Note: the PDK is modified. The flow below ran on IHP SG13G2 with a modified .lib file, in which the cells' delays, pin capacitances and power were randomly rescaled. The results are therefore not those of the original IHP SG13G2. The other PDK files (.lef, .gds, wire RC) are unchanged.

[config.mk]
export PLATFORM = ihp-sg13g2
export DESIGN_NAME = multi_edge_detect
export DESIGN_NICKNAME = d
export VERILOG_FILES = /design/src/rtl/multi_edge_pkg.sv /design/src/rtl/edge_deb_ch.sv /design/src/rtl/multi_edge_detect.sv
export SDC_FILE = /design/constraint.sdc
export NUM_CORES = 1
export LEC_CHECK = 0
export ABC_AREA = 0
export BUFFER_PORTS_ARGS = -buffer_cell sg13g2_buf_2
export CAP_MARGIN = 25
export CORE_UTILIZATION = 30
export DETAILED_ROUTE_END_ITERATION = 10
export LIB_FILES = /design/modified/sg13g2_stdcell_typ_1p20V_25C.lib
export SLEW_MARGIN = 20
export SYNTH_ARGS = -nofsm -noshare
export SYNTH_HDL_FRONTEND = slang
export SYNTH_SLANG_ARGS = --single-unit
[constraint.sdc]
create_clock -name clk -period 0.8 [get_ports clk]
set_input_delay 0 -clock clk [delete_from_list [all_inputs] [get_ports clk]]
set_output_delay 0 -clock clk [all_outputs]
set_load 0.005 [all_outputs]
[src/rtl/multi_edge_pkg.sv]
// Shared defaults and helpers for the multi-channel edge detector.
package multi_edge_pkg;

    localparam int unsigned DEF_NUM_CH     = 4;
    localparam int unsigned DEF_DEB_CYCLES = 1;
    localparam int unsigned DEF_CNT_W      = 8;

    // Widest channel vector popcount accepts; narrower vectors are zero-extended.
    localparam int unsigned MAX_CH = 64;

    typedef logic [MAX_CH-1:0] ch_vec_t;

    function automatic logic [7:0] popcount(input ch_vec_t v);
        logic [7:0] n;
        n = '0;
        for (int unsigned i = 0; i < MAX_CH; i++) begin
            n = n + 8'(v[i]);
        end
        return n;
    endfunction

endpackage

[src/rtl/edge_deb_ch.sv]
// One channel: debounce filter on a synchronous input plus registered edge pulses.
module edge_deb_ch
    import multi_edge_pkg::*;
#(
    parameter int unsigned DEB_CYCLES = DEF_DEB_CYCLES
) (
    input  logic clk,
    input  logic reset,
    input  logic a,
    output logic level,
    output logic rise,
    output logic fall
);

    localparam int unsigned    CW   = $clog2(DEB_CYCLES + 1);
    localparam logic [CW-1:0]  LAST = CW'(DEB_CYCLES - 1);

    logic [CW-1:0] cnt;

    always_ff @(posedge clk) begin
        if (reset) begin
            level <= 1'b0;
            cnt   <= '0;
            rise  <= 1'b0;
            fall  <= 1'b0;
        end else begin
            rise <= 1'b0;
            fall <= 1'b0;
            if (a == level) begin
                cnt <= '0;
            end else if (cnt == LAST) begin
                // The DEB_CYCLES-th consecutive differing sample commits the new level.
                level <= a;
                cnt   <= '0;
                rise  <= a;
                fall  <= ~a;
            end else begin
                cnt <= cnt + CW'(1);
            end
        end
    end

endmodule

[src/rtl/multi_edge_detect.sv]
// Multi-channel debounced edge detector with sticky flags, interrupt and saturating event count.
module multi_edge_detect
    import multi_edge_pkg::*;
#(
    parameter int unsigned NUM_CH     = DEF_NUM_CH,
    parameter int unsigned DEB_CYCLES = DEF_DEB_CYCLES,
    parameter int unsigned CNT_W      = DEF_CNT_W
) (
    input  logic              clk,
    input  logic              reset,
    input  logic [NUM_CH-1:0] a_i,
    input  logic [NUM_CH-1:0] rise_en_i,
    input  logic [NUM_CH-1:0] fall_en_i,
    input  logic [NUM_CH-1:0] clr_i,
    input  logic              cnt_clr_i,
    output logic [NUM_CH-1:0] rising_edge_o,
    output logic [NUM_CH-1:0] falling_edge_o,
    output logic [NUM_CH-1:0] level_o,
    output logic [NUM_CH-1:0] sticky_o,
    output logic              irq_o,
    output logic [CNT_W-1:0]  count_o
);

    localparam int unsigned SUM_W = CNT_W + 8;

    logic [NUM_CH-1:0] ev;
    logic [7:0]        ev_cnt;
    logic [SUM_W-1:0]  sum;

    for (genvar g = 0; g < NUM_CH; g++) begin : g_ch
        edge_deb_ch #(
            .DEB_CYCLES(DEB_CYCLES)
        ) u_ch (
            .clk   (clk),
            .reset (reset),
            .a     (a_i[g]),
            .level (level_o[g]),
            .rise  (rising_edge_o[g]),
            .fall  (falling_edge_o[g])
        );
    end

    always_comb begin
        ev     = (rising_edge_o & rise_en_i) | (falling_edge_o & fall_en_i);
        ev_cnt = popcount(MAX_CH'(ev));
        sum    = SUM_W'(count_o) + SUM_W'(ev_cnt);
    end

    always_ff @(posedge clk) begin
        if (reset) begin
            sticky_o <= '0;
            irq_o    <= 1'b0;
            count_o  <= '0;
        end else begin
            // Set term OR'd last so a coincident event beats the clear.
            sticky_o <= (sticky_o & ~clr_i) | ev;
            irq_o    <= |sticky_o;
            if (cnt_clr_i) begin
                count_o <= '0;
            end else if (sum > SUM_W'({CNT_W{1'b1}})) begin
                count_o <= '1;
            end else begin
                count_o <= sum[CNT_W-1:0];
            end
        end
    end

endmodule

[ihp-sg13g2_excerpts/config.mk]
# Excerpt of ihp-sg13g2/config.mk
# A value set with ?= is a default, which the design's own settings replace.
export DONT_USE_CELLS += \
sg13g2_lgcp_1 \
sg13g2_sighold \
sg13g2_slgcp_1 \
sg13g2_dfrbp_2
export MIN_ROUTING_LAYER    ?= Metal2
export MAX_ROUTING_LAYER    ?= Metal5
[ihp-sg13g2_excerpts/tech.lef]
# Excerpt of ihp-sg13g2/lef/sg13g2_tech.lef
LAYER Metal2
  TYPE ROUTING ;
  DIRECTION VERTICAL ;
  PITCH 0.48 ;
  WIDTH 0.20 ;
END Metal2
LAYER Metal3
  TYPE ROUTING ;
  DIRECTION HORIZONTAL ;
  PITCH 0.42 ;
  WIDTH 0.20 ;
END Metal3
LAYER Metal4
  TYPE ROUTING ;
  DIRECTION VERTICAL ;
  PITCH 0.48 ;
  WIDTH 0.20 ;
END Metal4
LAYER Metal5
  TYPE ROUTING ;
  DIRECTION HORIZONTAL ;
  PITCH 0.42 ;
  WIDTH 0.20 ;
END Metal5
# Excerpt of ihp-sg13g2/lef/sg13g2_stdcell.lef
SITE CoreSite
  CLASS CORE ;
  SIZE 0.48 BY 3.78 ;
END CoreSite
[ihp-sg13g2_excerpts/setRC.tcl]
# Excerpt of ihp-sg13g2/setRC.tcl
# Resistance in kohm and capacitance in pF, per um of wire. Final timing uses extracted values instead.
set_layer_rc -layer Metal2 -resistance 2.53519E-03 -capacitance 1.69121E-04
set_layer_rc -layer Metal3 -resistance 1.54329E-03 -capacitance 1.82832E-04
set_layer_rc -layer Metal4 -resistance 6.31424E-04 -capacitance 1.66454E-04
set_layer_rc -layer Metal5 -resistance 6.84051E-04 -capacitance 8.57431E-05
set_wire_rc -signal -resistance 2.07259E-03 -capacitance 1.73072E-04
set_wire_rc -clock -resistance 2.48603E-03 -capacitance 1.44812E-04
[ihp-sg13g2_excerpts/modified/cells.lib]
/* Modified .lib (not the original IHP SG13G2 values) */
/* An excerpt, not the whole library; the values are the modified ones that the flow read. Cells:
   for some kinds of gate, the type with the most total area after synthesis of run 1. Some cells of
   the worst setup path after synthesis of run 1 are included. Delay tables are given for some arcs
   of that path, cut to the rows and columns near its slews and loads. Of an arc's conditions, only
   those that set its delay on the path are kept. Further tables are examples, with their first few
   index points only. Other cells, attributes and tables are omitted. */
/* /design/modified/sg13g2_stdcell_typ_1p20V_25C.lib (modified) */
library (sg13g2_stdcell_typ_1p20V_25C) {
  delay_model : table_lookup;
  capacitive_load_unit (1,pf);
  leakage_power_unit : "1pW";
  time_unit : "1ns";
  voltage_unit : "1V";
  nom_voltage : 1.2;
  power_lut_template (POWER_7x7ds1) {
    variable_1 : input_transition_time;
    variable_2 : total_output_net_capacitance;
  }
  lu_table_template (TIMING_DELAY_7x7ds1) {
    variable_1 : input_net_transition;
    variable_2 : total_output_net_capacitance;
  }
  power_lut_template (passive_POWER_7x1ds1) {
    variable_1 : input_transition_time;
  }
  cell (sg13g2_a21oi_1) {
    area : 9.072;
    cell_leakage_power : 68.6862;
    pin (Y) {
      direction : "output";
      function : "!((A1*A2)+B1)";
      internal_power () {
        related_pin : "B1";
        rise_power (POWER_7x7ds1) {
          index_1 ("0.0186, 0.0966");
          index_2 ("0.001, 0.0234");
          values ( \
            "0.00238116, 0.00285625", \
            "0.00231805, 0.00259201" \
          );
        }
      }
    }
    pin (A1) {
      direction : "input";
      capacitance : 0.00256183;
    }
    pin (A2) {
      direction : "input";
      capacitance : 0.00259207;
    }
    pin (B1) {
      direction : "input";
      capacitance : 0.00244655;
    }
  }
  cell (sg13g2_a22oi_1) {
    area : 10.8486;
    pin (Y) {
      direction : "output";
      function : "!((A1*A2)+(B1*B2))";
      timing () {
        related_pin : "B1";
        timing_sense : negative_unate;
        timing_type : combinational;
        when : "(A1 * !A2)";
        cell_rise (TIMING_DELAY_7x7ds1) {
          index_1 ("0.0186, 0.0966");
          index_2 ("0.001, 0.0234");
          values ( \
            "0.0285061, 0.0946425", \
            "0.0437968, 0.112614" \
          );
        }
      }
    }
    pin (A1) {
      direction : "input";
      capacitance : 0.00263807;
    }
    pin (A2) {
      direction : "input";
      capacitance : 0.00263134;
    }
    pin (B1) {
      direction : "input";
      capacitance : 0.00258219;
    }
    pin (B2) {
      direction : "input";
      capacitance : 0.00256308;
    }
  }
  cell (sg13g2_and2_2) {
    area : 10.8864;
    pin (X) {
      direction : "output";
      function : "(A*B)";
      timing () {
        related_pin : "B";
        timing_sense : positive_unate;
        timing_type : combinational;
        cell_rise (TIMING_DELAY_7x7ds1) {
          index_1 ("0.0186, 0.0966");
          index_2 ("0.001, 0.0468");
          values ( \
            "0.0501014, 0.0952464", \
            "0.0695919, 0.115146" \
          );
        }
      }
    }
    pin (A) {
      direction : "input";
      capacitance : 0.00210707;
    }
    pin (B) {
      direction : "input";
      capacitance : 0.00211917;
    }
  }
  cell (sg13g2_and3_1) {
    area : 12.7008;
    cell_leakage_power : 95.3303;
    pin (X) {
      direction : "output";
      function : "(A*B*C)";
    }
    pin (A) {
      direction : "input";
      capacitance : 0.00210465;
    }
    pin (B) {
      direction : "input";
      capacitance : 0.00208696;
    }
    pin (C) {
      direction : "input";
      capacitance : 0.00209366;
    }
  }
  cell (sg13g2_buf_1) {
    area : 7.2576;
    cell_leakage_power : 86.0473;
    pin (X) {
      direction : "output";
      function : "A";
      timing () {
        related_pin : "A";
        timing_sense : positive_unate;
        timing_type : combinational;
        cell_rise (TIMING_DELAY_7x7ds1) {
          index_1 ("0.0186, 0.0966");
          index_2 ("0.001, 0.0234, 0.039");
          values ( \
            "0.0248504, 0.0576575, 0.0794455", \
            "0.0414872, 0.074614, 0.0964375" \
          );
        }
      }
    }
    pin (A) {
      direction : "input";
      capacitance : 0.0028066;
    }
  }
  cell (sg13g2_dfrbpq_1) {
    area : 48.9888;
    cell_leakage_power : 311.415;
    pin (Q) {
      direction : "output";
      function : "IQ";
      timing () {
        related_pin : "CLK";
        timing_sense : non_unate;
        timing_type : rising_edge;
        cell_fall (TIMING_DELAY_7x7ds1) {
          index_1 ("0.0186, 0.0966");
          index_2 ("0.001, 0.0234, 0.039");
          values ( \
            "0.0956567, 0.129653, 0.151113", \
            "0.118974, 0.153049, 0.174594" \
          );
        }
      }
    }
    pin (CLK) {
      direction : "input";
      capacitance : 0.00301895;
      internal_power () {
        rise_power (passive_POWER_7x1ds1) {
          index_1 ("0.0186, 0.0966");
          values ( \
            "0.0134771, 0.0130058" \
          );
        }
      }
    }
    pin (D) {
      direction : "input";
      capacitance : 0.00154739;
    }
    pin (RESET_B) {
      direction : "input";
      capacitance : 0.00554446;
    }
    ff (IQ,IQN) {
      clear : "RESET_B'";
      clocked_on : "CLK";
      next_state : "D";
    }
  }
  cell (sg13g2_inv_1) {
    area : 5.4432;
    cell_leakage_power : 71.1936;
    pin (Y) {
      direction : "output";
      function : "!(A)";
      timing () {
        related_pin : "A";
        timing_sense : negative_unate;
        timing_type : combinational;
        cell_rise (TIMING_DELAY_7x7ds1) {
          index_1 ("0.0186, 0.0966, 0.174");
          index_2 ("0.001, 0.0234");
          values ( \
            "0.0178913, 0.0738603", \
            "0.0346551, 0.11082", \
            "0.0430296, 0.140096" \
          );
        }
      }
    }
    pin (A) {
      direction : "input";
      capacitance : 0.0029248;
    }
  }
  cell (sg13g2_nand2_1) {
    area : 7.2576;
    cell_leakage_power : 82.0581;
    pin (Y) {
      direction : "output";
      function : "!(A*B)";
    }
    pin (A) {
      direction : "input";
      capacitance : 0.00308795;
    }
    pin (B) {
      direction : "input";
      capacitance : 0.00318659;
    }
  }
  cell (sg13g2_nand2_2) {
    area : 10.8864;
    pin (Y) {
      direction : "output";
      function : "!(A*B)";
      timing () {
        related_pin : "B";
        timing_sense : negative_unate;
        timing_type : combinational;
        cell_fall (TIMING_DELAY_7x7ds1) {
          index_1 ("0.0186, 0.0966");
          index_2 ("0.001, 0.0468, 0.078");
          values ( \
            "0.0177761, 0.070588, 0.105829", \
            "0.0303984, 0.0901811, 0.125801" \
          );
        }
      }
    }
    pin (A) {
      direction : "input";
      capacitance : 0.00598303;
    }
    pin (B) {
      direction : "input";
      capacitance : 0.00611305;
    }
  }
  cell (sg13g2_nor2_1) {
    area : 7.2576;
    pin (Y) {
      direction : "output";
      function : "!(A+B)";
      timing () {
        related_pin : "B";
        timing_sense : negative_unate;
        timing_type : combinational;
        cell_fall (TIMING_DELAY_7x7ds1) {
          index_1 ("0.0186, 0.0966");
          index_2 ("0.001, 0.0234");
          values ( \
            "0.0131632, 0.0442444", \
            "0.0259179, 0.0718686" \
          );
        }
      }
    }
    pin (A) {
      direction : "input";
      capacitance : 0.00334475;
    }
    pin (B) {
      direction : "input";
      capacitance : 0.00321097;
    }
  }
  cell (sg13g2_nor4_1) {
    area : 10.8864;
    cell_leakage_power : 68.8356;
    pin (Y) {
      direction : "output";
      function : "!(A+B+C+D)";
      internal_power () {
        related_pin : "D";
        rise_power (POWER_7x7ds1) {
          index_1 ("0.0186, 0.0966");
          index_2 ("0.001, 0.0234");
          values ( \
            "0.00545848, 0.00592333", \
            "0.00520249, 0.00557307" \
          );
        }
      }
    }
    pin (A) {
      direction : "input";
      capacitance : 0.00328543;
    }
    pin (B) {
      direction : "input";
      capacitance : 0.0033033;
    }
    pin (C) {
      direction : "input";
      capacitance : 0.00326956;
    }
    pin (D) {
      direction : "input";
      capacitance : 0.00311585;
    }
  }
  cell (sg13g2_o21ai_1) {
    area : 9.072;
    cell_leakage_power : 89.9144;
    pin (Y) {
      direction : "output";
      function : "!((A1+A2)*B1)";
      timing () {
        related_pin : "A1";
        timing_sense : negative_unate;
        timing_type : combinational;
        cell_rise (TIMING_DELAY_7x7ds1) {
          index_1 ("0.0186, 0.0966");
          index_2 ("0.001, 0.0234, 0.039");
          values ( \
            "0.0327523, 0.109577, 0.162182", \
            "0.0467207, 0.125456, 0.178199" \
          );
        }
      }
    }
    pin (A1) {
      direction : "input";
      capacitance : 0.0030344;
    }
    pin (A2) {
      direction : "input";
      capacitance : 0.00300654;
    }
    pin (B1) {
      direction : "input";
      capacitance : 0.00288867;
    }
  }
  cell (sg13g2_or2_1) {
    area : 9.072;
    cell_leakage_power : 103.406;
    pin (X) {
      direction : "output";
      function : "(A+B)";
      timing () {
        related_pin : "A";
        timing_sense : positive_unate;
        timing_type : combinational;
        cell_rise (TIMING_DELAY_7x7ds1) {
          index_1 ("0.0186, 0.0966, 0.174");
          index_2 ("0.001, 0.0234");
          values ( \
            "0.0360747, 0.0782982", \
            "0.0598595, 0.102418", \
            "0.0751981, 0.118313" \
          );
        }
      }
    }
    pin (A) {
      direction : "input";
      capacitance : 0.00259219;
    }
    pin (B) {
      direction : "input";
      capacitance : 0.00241198;
    }
  }
  cell (sg13g2_tiehi) {
    area : 7.2576;
    cell_leakage_power : 54.0015;
    pin (L_HI) {
      direction : "output";
      function : "1";
    }
  }
  cell (sg13g2_xnor2_1) {
    area : 14.5152;
    cell_leakage_power : 206.453;
    pin (Y) {
      direction : "output";
      function : "!(A^B)";
      timing () {
        related_pin : "A";
        timing_sense : non_unate;
        timing_type : combinational;
        cell_rise (TIMING_DELAY_7x7ds1) {
          index_1 ("0.0186, 0.0966, 0.174");
          index_2 ("0.001, 0.0234, 0.039");
          values ( \
            "0.0315497, 0.108121, 0.160281", \
            "0.0475239, 0.126778, 0.17915", \
            "0.0574474, 0.142893, 0.195717" \
          );
        }
      }
    }
    pin (A) {
      direction : "input";
      capacitance : 0.00455365;
    }
    pin (B) {
      direction : "input";
      capacitance : 0.00412153;
    }
  }
}
(results with the modified .lib)
== Use of the excerpt's cells after synthesis of run 1 ==
{| class="wikitable"
|+ Cells by type
! cell type !! count !! total area (µm²)
|-
| dfrbpq_1 || 29 || 1420.7
|-
| a21oi_1 || 15 || 136.1
|-
| nor4_1 || 12 || 130.6
|-
| buf_1 || 15 || 108.9
|-
| inv_1 || 16 || 87.1
|-
| nand2_1 || 11 || 79.8
|-
| xnor2_1 || 5 || 72.6
|-
| a22oi_1 || 4 || 43.4
|-
| o21ai_1 || 4 || 36.3
|-
| nor2_1 || 4 || 29.0
|-
| and3_1 || 2 || 25.4
|-
| or2_1 || 2 || 18.1
|-
| and2_2 || 1 || 10.9
|-
| nand2_2 || 1 || 10.9
|-
| tiehi || 1 || 7.3
|-
| other types (11) || 30 || 326.6
|-
| total || 152 || 2543.6
|}

== Slew, load and delay along the worst setup path after synthesis of run 1 ==
Ideal clock, no wire load.

* Path type: register to register
* Clock arrival at the launching flip-flop: 0.0000 ns

{| class="wikitable"
|+ Arcs
! cell type !! timing arc !! edge in and out !! slew at the input (ns) !! fanout !! output load (pF) !! cell delay (ns) !! arrival at the output (ns)
|-
| dfrbpq_1 || CLK->Q || rise->fall || 0.0000 || 3 || 0.0083 || 0.1011 || 0.1011
|-
| a22oi_1 || B1->Y || fall->rise || 0.0219 || 6 || 0.0176 || 0.0782 || 0.1794
|-
| nor2_1 || B->Y || rise->fall || 0.0922 || 1 || 0.0025 || 0.0282 || 0.2076
|-
| a221oi_1 || A2->Y || fall->rise || 0.0180 || 3 || 0.0088 || 0.0940 || 0.3016
|-
| and2_2 || B->X || rise->rise || 0.0892 || 5 || 0.0163 || 0.0829 || 0.3846
|-
| nand2_2 || B->Y || rise->fall || 0.0302 || 4 || 0.0100 || 0.0303 || 0.4148
|-
| a221oi_1 || B2->Y || fall->rise || 0.0246 || 1 || 0.0015 || 0.0572 || 0.4720
|}

* Arrival: 0.4720 ns
* Data required time: 0.7233 ns
* Slack: 0.2513 ns

(results with the modified .lib)
==> summary.md, run 1 <==
| Metric | Value |
|---|---|
| # IOs | 44 |
| Die H | roughly 130 µm |
| Clock latency on the worst-skew pair | 0.10 ns |
| Vias in the first global route | 1,181 |
| RSZ-0062 raised after global routing | false |
| Startpoint Class | register |
| Initial antenna violation count | 0 |
| First-pass GRT wire length | around 7.1 mm |
| Routed WL per cell | ~20 µm |
| Worst setup EP type | register |
| Final setup vio count | 0 |
| Post-Syn Area | approximately 0.0025 mm² |
| Hold Fails Final Rpt | 0 |
| Buf+Inv Stages, Crit Path | 0 |
| Post-CTS Resized | 0 |
| Grt ovf | 0 |
| Cell row count | 23 |
| Multiplexer share of the synthesized area | 0 |
| Commonest non-fill, non-tap cells in the layout | buf_2 (46), dfrbpq_1 (29), tiehi (29), inv_1 (16), a21oi_1 (15) |
| Crit path max-delay cell type | a22oi_1 |
| CP Data Required Time | 0.82 ns |
| Core Footprint | approximately 0.008 mm² |
| Worst Skew | 0.00128 ns |
| Slowest stage delay, CP | 0.12 ns |
| Final period util | 0.843 |
| Syn_area_per_cell | 16.7 µm² |
| Well Taps | 0 |
| Clock Pin Slew Worst Setup and Hold Paths | ~0.020 ns |
| Final TNS setup | 0 ns |
| Final nets | approximately 250 |
| Total Routing Usage GR | 0.0420 |
| Synthesis Warnings | 1 |
| Status | complete, no violations |
| Starting Density | 0.319 |
| Layout cell share with drive strength beyond 1 | 0.253 |
| Max-fanout violation count | 0 |
| Pre-antenna DRT Iters | 4 |
| Netlist cell types | 26 |
| Final Max Tran Viols | 0 |
| Critical path class | reg2reg |
| Fill cells | between 500 and 600 |
| Simple-Gate Fraction of Synth Area | 0.189 |
| Cell count after synthesis | around 150 |
| Final min period | around 0.67 ns |
| Max transition margin | 0.939 |
| CTS tree | done |
| Die ar. | 0.0162 mm² |
| PD cells | between 1000 and 1500 mW/mm² |
| Seq cells post-synth | 29 |
| Register Area | ~0.0014 mm² |
| DRT antenna net count | 0 |
| Worst Slack Setup Final | approximately 0.13 ns |
| CP delay by family, top | compound AO/OA/AOI/OAI gates |
| Clock root cell | buf_4 |
| Cts bufs inserted | 9 |
| GPL Wtd Cong | roughly 0.46 |
| Die width | between 100 and 150 µm |
| Xor and xnor area share after synthesis | 0.0285 |
| H-Tree Depth | 3 |
| PortBufs | 43 |
| Total wire length | 4.58 mm |
| CTS sink cnt | 29 |
| Post-synthesis compound-gate area fraction | 0.134 |
| Largest net degree at the start of global routing | 9 |
| CP arrival | 0.70 ns |
| Worst slew pin tran | 0.154 ns |
| Worst path cell trace | a22oi_1 -> a221oi_1 -> a221oi_1 -> and2_2 -> nand2_2 -> a221oi_1 |
| Commonest non-fill, non-tap cell in the layout | buf_2 |
| Largest family of logic cells by synthesized area | simple AND/OR/NAND/NOR gates |
| Post-route cell area | approximately 0.0034 mm² |
| Via density | 5.04 |
| Detailed-route via count | approximately 1,200 |
| Drt initial violations | 63 |
| Post-Place Worst Slack | between 0.1 and 0.15 ns |
| Top achievable clock speed | 1480 MHz |
| Register area share after synthesis | 0.559 |
| Crit Path Max Fanout | 7 |
| Cell area after placement | 0.00305 mm² |
| Max Cap Viol | 0 |
| Diodes inserted | 0 |
| Most used cell, CP | a221oi_1 |
| Area of the multi-input gates | a little under 900 µm² |
| Min-delay worst type | in2reg |
| Maximum vdd drop | a little under 8 mV |
| DRC Markers | 0 |
| Post-DP HPWL | ~3.6 mm |
| Layout area overhead | 32.4% |
| Lkg Pwr | around 0.27 µW |
| Clock buffer depth | 2 |
[worst reg2reg max path, delay by kind of cell, from the launching register on]
family,cells,stage delay [ns]
compound gates,4,0.35
simple gates,2,0.13
flops,1,0.11
[repair_timing]
action	4_1_cts	5_1_grt
endpoints found under the hold margin	16	0
hold buffers	10	0
setup buffers	0	0
[cell type report]
type	count	share of cell area
tie	33	0.0711
clock buffer	12	0.0469
inverter	16	0.0259
timing repair buffer	55	0.169
multi-input combinational	88	0.266
sequential	29	0.422
[kinds of logic after synthesis]
kind of cell,Yosys count
and+or+nand+nor,51
buffers and inverters,33
AOI/OAI and AO/OA,32
DFF,29
xor gates and xnor gates,5
other,2
[layer usage]
layer   GRT usage  wire length (µm)  vias to the layer above
Metal4          0                23                        0
Metal3     0.0568              1770                        4
Metal1          -                 -                      665
Metal5          0                 0                        -
Metal2      0.119              2780                      506
[power by group]
| part | total (µW) | switching (µW) | internal, µW |
|---|---|---|---|
| registers | 2480 | 20.0 | 2460 |
| logic | 234 | 81.9 | 152 |
| clock network | 1180 | 363 | 814 |
| total | 3890 | 464 | 3420 |
[synth_stat cells]
library cell	n	area share
nand2_2	1	0.0043
nand3_1	3	0.011
or3_2	1	0.0057
xnor2_1	5	0.029
tielo	1	0.0029
nand4_1	1	0.0043
a221oi_1	6	0.034
and2_2	1	0.0043
dfrbpq_1	29	0.56
inv_1	16	0.034
a21oi_1	15	0.053
nand2_1	11	0.031
nand3b_1	1	0.0050
a22oi_1	4	0.017
nor2_1	4	0.011
nor2_2	1	0.0043
buf_2	2	0.0071
nor4_1	12	0.051
or2_1	2	0.0071
nor3_1	3	0.011
buf_1	15	0.043
nand2b_1	8	0.029
and3_1	2	0.010
a21o_1	3	0.015
o21ai_1	4	0.014
tiehi	1	0.0029
[path summary, 6_finish.rpt]
check	from	endpoint	slack, ns	cells after the start
worst min register to register	g_ch[3].u_ch.cnt	g_ch[3].u_ch.rise	0.17	1
worst max-delay path	g_ch[2].u_ch.fall	count_o[5]	0.13	6
worst min-delay path	cnt_clr_i	count_o[1]	0.06	3
worst max register to register	g_ch[2].u_ch.fall	count_o[5]	0.13	6
[sequential cells by signal (all words and copies together), names as in the netlist]
name	flops
count_o	8
g_ch.u_ch.cnt	4
irq_o	1
g_ch.u_ch.level	4
g_ch.u_ch.fall	4
g_ch.u_ch.rise	4
sticky_o	4
[per-stage QoR]
step                      instances  hold WS, ns  total power [µW]  utilization
after floorplan                 183       0.0338              2590            -
after global placement          211       0.0743              2680        0.382
after detailed placement        211       0.0735              2680        0.382
after CTS                       233       0.0587              3920        0.422
after global routing            233       0.0611              4000        0.422
final                           233       0.0625              3890        0.422
Power figures use the tool's default switching activity.
==> run 2, diff against run 1 <==
--- a/config.mk
+++ b/config.mk
@@ -5,7 +5,7 @@
 export SDC_FILE = /design/constraint.sdc
 export NUM_CORES = 1
 export LEC_CHECK = 0
-export ABC_AREA = 0
+export ABC_AREA = 1
 export BUFFER_PORTS_ARGS = -buffer_cell sg13g2_buf_2
 export CAP_MARGIN = 25
 export CORE_UTILIZATION = 30
(results with the modified .lib)
==> run 2 against run 1 <==
Largest cell class unchanged. Sequential share of layout area is 0.077 points higher. Via count is 5.2% lower. Critical endpoint is now count_o[3]. Power is 1.1% higher.
==> summary.md, run 2 <==
| Metric | Value |
|---|---|
| Status | complete, no violations |
| Commonest non-fill, non-tap cell in the layout | buf_2 |
| Diodes inserted | 0 (unchanged) |
| Fill cells | 504 (-0.40%) |
| Pre-antenna DRT Iters | 4 (unchanged) |
| Slowest stage delay, CP | 0.12 ns (about the same) |
| First-pass GRT wire length | 7.00 mm (-1.0%) |
| Max transition margin | 0.965 (+0.0265) |
| Synth Flop Type | dfrbpq_1 |
| Count leader, synth | dfrbpq_1 |
| Clock latency on the worst-skew pair | 0.11 ns (about the same) |
| Final Max Tran Viols | 0 (unchanged) |
| Layout cell share with drive strength beyond 1 | 0.289 (+0.0361) |
| Worst path cell trace | inv_1 -> nand3_1 -> a21oi_1 -> xor2_1 -> o21ai_1 -> nand3_1 -> nor2b_2 -> nand4_1 -> buf_2 -> a21oi_1 |
| Cell row count | 23 (unchanged) |
| Total Routing Usage GR | 0.0421 (+0.000149) |
| Max-fanout violation count | 0 (unchanged) |
| Min-delay worst type | in2reg |
| Starting Density | 0.316 (-0.00329) |
| Final TNS setup | 0 ns (unchanged) |
| Clock root cell | buf_4 |
| Final setup vio count | 0 (unchanged) |
| Max reg flops | 8 (unchanged) |
| Worst setup EP type | register |
| Cell area after placement | 0.00303 mm² (-0.66%) |
| Largest net degree at the start of global routing | 9 (unchanged) |
| Max Cap Viol | 0 (unchanged) |
| DRC Markers | 0 (unchanged) |
| CP arrival | 0.78 ns (+0.08 ns) |
| Crit Path Max Fanout | 7 (unchanged) |
| Post-route cell area | 0.00337 mm² (about the same) |
| Post-Syn Area | 0.00249 mm² (-2.1%) |
| Cell count after synthesis | 148 (-2.6%) |
| Layout area overhead | 35.1% |
| R2R setup slack | 0.05 ns (-0.07 ns) |
| Drt initial violations | 22 (-65%) |
| Post-Place Worst Slack | 0.0338 ns (-0.101 ns) |
| Startpoint Class | register |
| Final min period | 0.746 ns (+0.0720 ns) |
| CP Data Required Time | 0.83 ns (about the same) |
| Most area-consuming cells after synthesis | dfrbpq_1 (57%), a21oi_1 (7.3%), buf_1 (4.1%) |
| Final period util | 0.933 (+0.0901) |
| Crit path max-delay cell type | dfrbpq_2 |
| Maximum vdd drop | 5.90 mV (-25%) |
| Seq cells post-synth | 29 (unchanged) |
| Hold Fails Final Rpt | 0 (unchanged) |
| Final nets | 253 (+0.80%) |
| Detailed-route via count | 1,114 (-5.2%) |
| GPL Wtd Cong | 0.475 (+2.3%) |
| Die width | 126 µm (-0.76%) |
| CTS tree | done |
| Core Footprint | 0.00789 mm² (-1.0%) |
| Synthesis Warnings | 1 (unchanged) |
| Commonest non-fill, non-tap cells in the layout | buf_2 (47), tiehi (29), dfrbpq_1 (28), a21oi_1 (20), inv_1 (18) |
| Top achievable clock speed | 1340 MHz (-9.7%) |
| Syn_area_per_cell | 16.8 µm² (+0.58%) |
| Worst Skew | 0.00340 ns (+0.00211 ns) |
| Worst Slack Setup Final | 0.0539 ns (-0.0720 ns) |
| Worst slew pin tran | 0.0870 ns (-0.0666 ns) |
| Synth area leader | dfrbpq_1 |
| H-Tree Depth | 3 (unchanged) |
| Routed WL per cell | 19.2 µm (-2.4%) |
| Register area share after synthesis | 0.570 (+0.0118) |
| # IOs | 44 (unchanged) |
| Cts bufs inserted | 9 (unchanged) |
| Die ar. | 0.0159 mm² (-1.5%) |
| CTS sink cnt | 29 (unchanged) |
| Yosys top cell area share | 0.570 (+0.0118) |
| Via density | 4.74 (-6.0%) |
| PD cells | 1170 mW/mm² (+1.2%) |
| RSZ-0062 raised after global routing | false |
| Vias in the first global route | 1,163 (-1.5%) |
| DRT antenna net count | 0 (unchanged) |
| Lkg Pwr | 0.268 µW (-1.2%) |
| Grt ovf | 0 (unchanged) |
| Netlist cell types | 23 (-12%) |
| Top reg by flops | count_o |
| Die H | 126 µm (-0.76%) |
| Clock Pin Slew Worst Setup and Hold Paths | 0.02 ns (about the same) |
| Well Taps | 0 (unchanged) |
| Critical path class | reg2reg |
| Clock buffer depth | 2 (unchanged) |
| PortBufs | 43 (unchanged) |
| Initial antenna violation count | 0 (unchanged) |
| List of most frequent post-synthesis cells | dfrbpq_1 (29), a21oi_1 (20), inv_1 (18), buf_1 (14), nand3_1 (9) |
| Post-DP HPWL | 3.58 mm (-0.76%) |
| Total wire length | 4.50 mm (-1.6%) |
run 2: changes by cell type after synthesis, sizes merged, moves of 3 or more:
| cell | change |
|---|---|
| a21oi | +7 |
| a221oi | -6 |
| nand3 | +6 |
| a22oi | -4 |
| nor2 | -4 |
| nor4 | -4 |
| a21o | -3 |
| buf | -3 |
| inv | +3 |
| nand3b | +3 |
run 2: timing repair:
item / in CTS / in global routing
hold endpoints to repair: 16 / 0
setup buffers: 0 / 2
gates resized for setup: 0 / 2
hold buffers: 10 / 0
setup endpoints to repair: 0 / 7
run 2: cell type report:
| class | instances | area [µm²] | area share |
|---|---|---|---|
| Clock buffer | 12 | 158 | 0.0469 |
| Inverter | 19 | 109 | 0.0323 |
| Multi-Input combinational cell | 84 | 846 | 0.251 |
| Sequential cell | 29 | 1420 | 0.423 |
| Tie cell | 33 | 240 | 0.0712 |
| Timing Repair Buffer | 58 | 591 | 0.176 |
run 2: path summary, 6_finish.rpt:
| path | to | start | cells past startpoint |
|---|---|---|---|
| worst max-delay path | count_o[3] | count_o[0] | 10 |
| worst max register to register | count_o[3] | count_o[0] | 10 |
| worst min register to register | g_ch[3].u_ch.fall | g_ch[3].u_ch.cnt | 1 |
| worst min-delay path | sticky_o[0] | rise_en_i[0] | 5 |
run 2: metrics by stage:
stage               hold WS (ns)  power [µW]  utilization  instances
global route              0.0564        4060        0.427        235
detailed placement        0.0779        2700        0.384        211
floorplan                 0.0354        2600            -        179
finish                    0.0477        3930        0.427        235
global placement          0.0768        2690        0.384        211
CTS                       0.0435        3970        0.424        233
run 2: layer usage:
layer | vias to the layer above | global-route usage | wire length (µm)
Metal1 | 643 | - | -
Metal5 | - | 0 | 0
Metal2 | 463 | 0.114 | 2680
Metal4 | 0 | 0 | 47
Metal3 | 8 | 0.0613 | 1780
run 2: kinds of logic (layout without fill, tap and decap cells):
kind of cell / after synthesis / count (layout) / share of synthesized area
buffers and inverters: 33 / 89 / 0.0845
XOR/XNOR: 7 / 7 / 0.0408
other: 2 / 33 / 0.00583
AND/OR/NAND/NOR: 49 / 49 / 0.192
flip-flops: 29 / 29 / 0.570
AO/OA/AOI/OAI: 28 / 28 / 0.106
run 2: critical path: cells and delay by family, from the launching register on:
family                 cells  cell delay, ns
AO/OA/AOI/OAI              3            0.16
flip-flops                 1            0.12
buffers and inverters      2            0.10
AND/OR/NAND/NOR            4            0.23
XOR/XNOR                   1            0.06
run 2: power by group:
| part | switching, µW | internal, µW |
|---|---|---|
| Combinational | 91.9 | 157 |
| Sequential | 22.7 | 2460 |
| Clock | 383 | 815 |
| Total | 498 | 3430 |
==> run 3, diff against run 2 <==
==> constraint.sdc (replaced) <==
create_clock -name clk -period 0.8 [get_ports clk]
set_input_delay 0 -clock clk [delete_from_list [all_inputs] [get_ports clk]]
set_output_delay 0 -clock clk [all_outputs]
set_load 0.1 [all_outputs]
(results with the modified .lib)
==> run 3 against run 2 <==
Critical path depth unchanged. Clock-buffer cell count increased by 4. Hold slack got worse by 0.0017 ns. Sequential share of layout area decreased by 0.25 points. Cell area increased by 0.59%. Utilization increased by 0.25 points.
==> summary.md, run 3 (synthesized netlist as in run 2, its figures left out) <==
| Metric | Value |
|---|---|
| Hold Fails Final Rpt | 0 (unchanged) |
| Crit path from | count_o[0] |
| Worst reg2reg startpoint | count_o[0] |
| Status | complete, no violations |
| Well Taps | 0 (unchanged) |
| Worst setup EP type | register |
| Die ar. | 0.0159 mm² (unchanged) |
| Clock latency on the worst-skew pair | 0.11 ns (about the same) |
| Diodes inserted | 0 (unchanged) |
| Layout cell share with drive strength beyond 1 | 0.282 (-0.00785) |
| Initial antenna violation count | 0 (unchanged) |
| Total Routing Usage GR | 0.0413 (-0.000775) |
| Cell internal pwr | 3530 µW (+2.9%) |
| Max reg flops | 8 (unchanged) |
| Placed cell count | 211 (unchanged) |
| Detailed-route via count | 1,083 (-2.8%) |
| Maximum vdd drop | 8.62 mV (+46%) |
| Core Footprint | 0.00789 mm² (unchanged) |
| Top reg by flops | count_o |
| Critical path class | reg2reg |
| Die width | 126 µm (unchanged) |
| Final min period | 0.736 ns (-0.00995 ns) |
| Sw Share | 0.152 (+0.0248) |
| Layout area overhead | 35.9% |
| GPL Wtd Cong | 0.475 (about the same) |
| Comb pwr share | 0.089 (+0.026) |
| Starting Density | 0.316 (unchanged) |
| Clock buffer depth | 2 (unchanged) |
| Vias in the first global route | 1,113 (-4.3%) |
| Grt ovf | 0 (unchanged) |
| Final setup vio count | 0 (unchanged) |
| DRT antenna net count | 0 (unchanged) |
| DRC Markers | 0 (unchanged) |
| Max Cap Viol | 0 (unchanged) |
| H-Tree Depth | 3 (unchanged) |
| Drt initial violations | 44 (+100%) |
| Final period util | 0.920 (-0.0124) |
| PortBufs | 43 (unchanged) |
| Max transition margin | 0.955 (-0.0103) |
| Hold path startpoint | cnt_clr_i |
| Cts bufs inserted | 9 (unchanged) |
| PD cells | 1230 mW/mm² (+5.3%) |
| Post-CTS Resized | 0 (unchanged) |
| Commonest non-fill, non-tap cells in the layout | buf_2 (46), tiehi (29), dfrbpq_1 (28), a21oi_1 (20), inv_1 (18) |
| Commonest non-fill, non-tap cell in the layout | buf_2 |
| Clock Power Share | 0.315 (+0.010) |
| Worst Slack Setup Final | 0.0638 ns (+0.00995 ns) |
| Final nets | 252 (-0.40%) |
| Final hold slack | 0.0460 ns (-0.00174 ns) |
| Startpoint Class | register |
| Post-Place Worst Slack | 0.0550 ns (+0.0212 ns) |
| Clock Pin Slew Worst Setup and Hold Paths | 0.02 ns (about the same) |
| CP arrival | 0.77 ns (about the same) |
| Cell row count | 23 (unchanged) |
| First-pass GRT wire length | 6.81 mm (-2.7%) |
| Routed WL per cell | 18.5 µm (-3.2%) |
| Final Power | 4160 µW (+5.9%) |
| Flop pwr share | 0.596 (-0.036) |
| Post-DP HPWL | 3.48 mm (-2.9%) |
| Clock root cell | buf_4 |
| Pre-antenna DRT Iters | 4 (unchanged) |
| CTS tree | done |
| Layout Cells excl Fill | 238 (+1.3%) |
| Via density | 4.55 (-4.0%) |
| Max-fanout violation count | 0 (unchanged) |
| Die H | 126 µm (unchanged) |
| # IOs | 44 (unchanged) |
| CTS sink cnt | 29 (unchanged) |
| Total wire length | 4.41 mm (-2.0%) |
| Final Max Tran Viols | 0 (unchanged) |
| Largest net degree at the start of global routing | 9 (unchanged) |
| NetSw | 631 µW (+27%) |
| Worst Skew | 0.00271 ns (-0.000688 ns) |
| Worst slew pin tran | 0.113 ns (+0.0257 ns) |
| Final TNS setup | 0 ns (unchanged) |
| CP Data Required Time | 0.83 ns (about the same) |
| Top achievable clock speed | 1360 MHz (+1.4%) |
| Lkg Pwr | 0.268 µW (-0.33%) |
| Crit Path Max Fanout | 6 (-1) |
| Min-delay worst type | in2reg |
-- run 3: repair_timing --
| action | in CTS | in global routing |
|---|---|---|
| setup buffers | 0 | 1 |
| endpoints found under the hold margin | 16 | 0 |
| hold buffers | 10 | 0 |
| endpoints found under the setup margin | 0 | 6 |
-- run 3: layer usage --
metal	up-vias	routed length [µm]	GRT usage
Metal1	647	-	-
Metal2	432	2720	0.115
Metal3	4	1680	0.0577
Metal4	0	21	0
Metal5	-	0	0
-- run 3: power by group through the flow --
stage	registers, µW	clock network (µW)	logic (µW)
2_1_floorplan	2530	0	189
3_3_place_gp	2490	0	319
3_5_place_dp	2490	0	321
4_1_cts	2480	1350	370
5_1_grt	2490	1420	393
6_report	2480	1310	369
-- run 3: path summary, 6_finish.rpt --
check                      end  slack (ns)  cells past startpoint
max                 count_o[0]        0.06                     10
min                 count_o[6]        0.05                      3
max reg2reg         count_o[0]        0.06                     10
min reg2reg  g_ch[3].u_ch.fall        0.17                      1
-- run 3: worst max-delay path, cell delays in order (launching register included) --
cell      delay, ns
dfrbpq_2       0.12
inv_1          0.03
nand3_1        0.06
a21oi_1        0.06
xor2_1         0.06
o21ai_1        0.07
nand3_1        0.06
nor2b_2        0.05
nand4_1        0.06
buf_1          0.06
a21oi_1        0.04
-- run 3: per-stage QoR --
stage               utilization  cell area (µm²)
floorplan                     -             2720
global placement          0.384             3030
detailed placement        0.384             3030
CTS                       0.428             3380
global route              0.429             3390
finish                    0.429             3390
-- run 3: area by class of cell --
class	count	area, µm²
clock buffers	16	187
fillers	492	4500
inverters	19	109
multi-input cells	84	846
flip-flops and latches	29	1420
tie cells	33	240
repair buffers	57	582
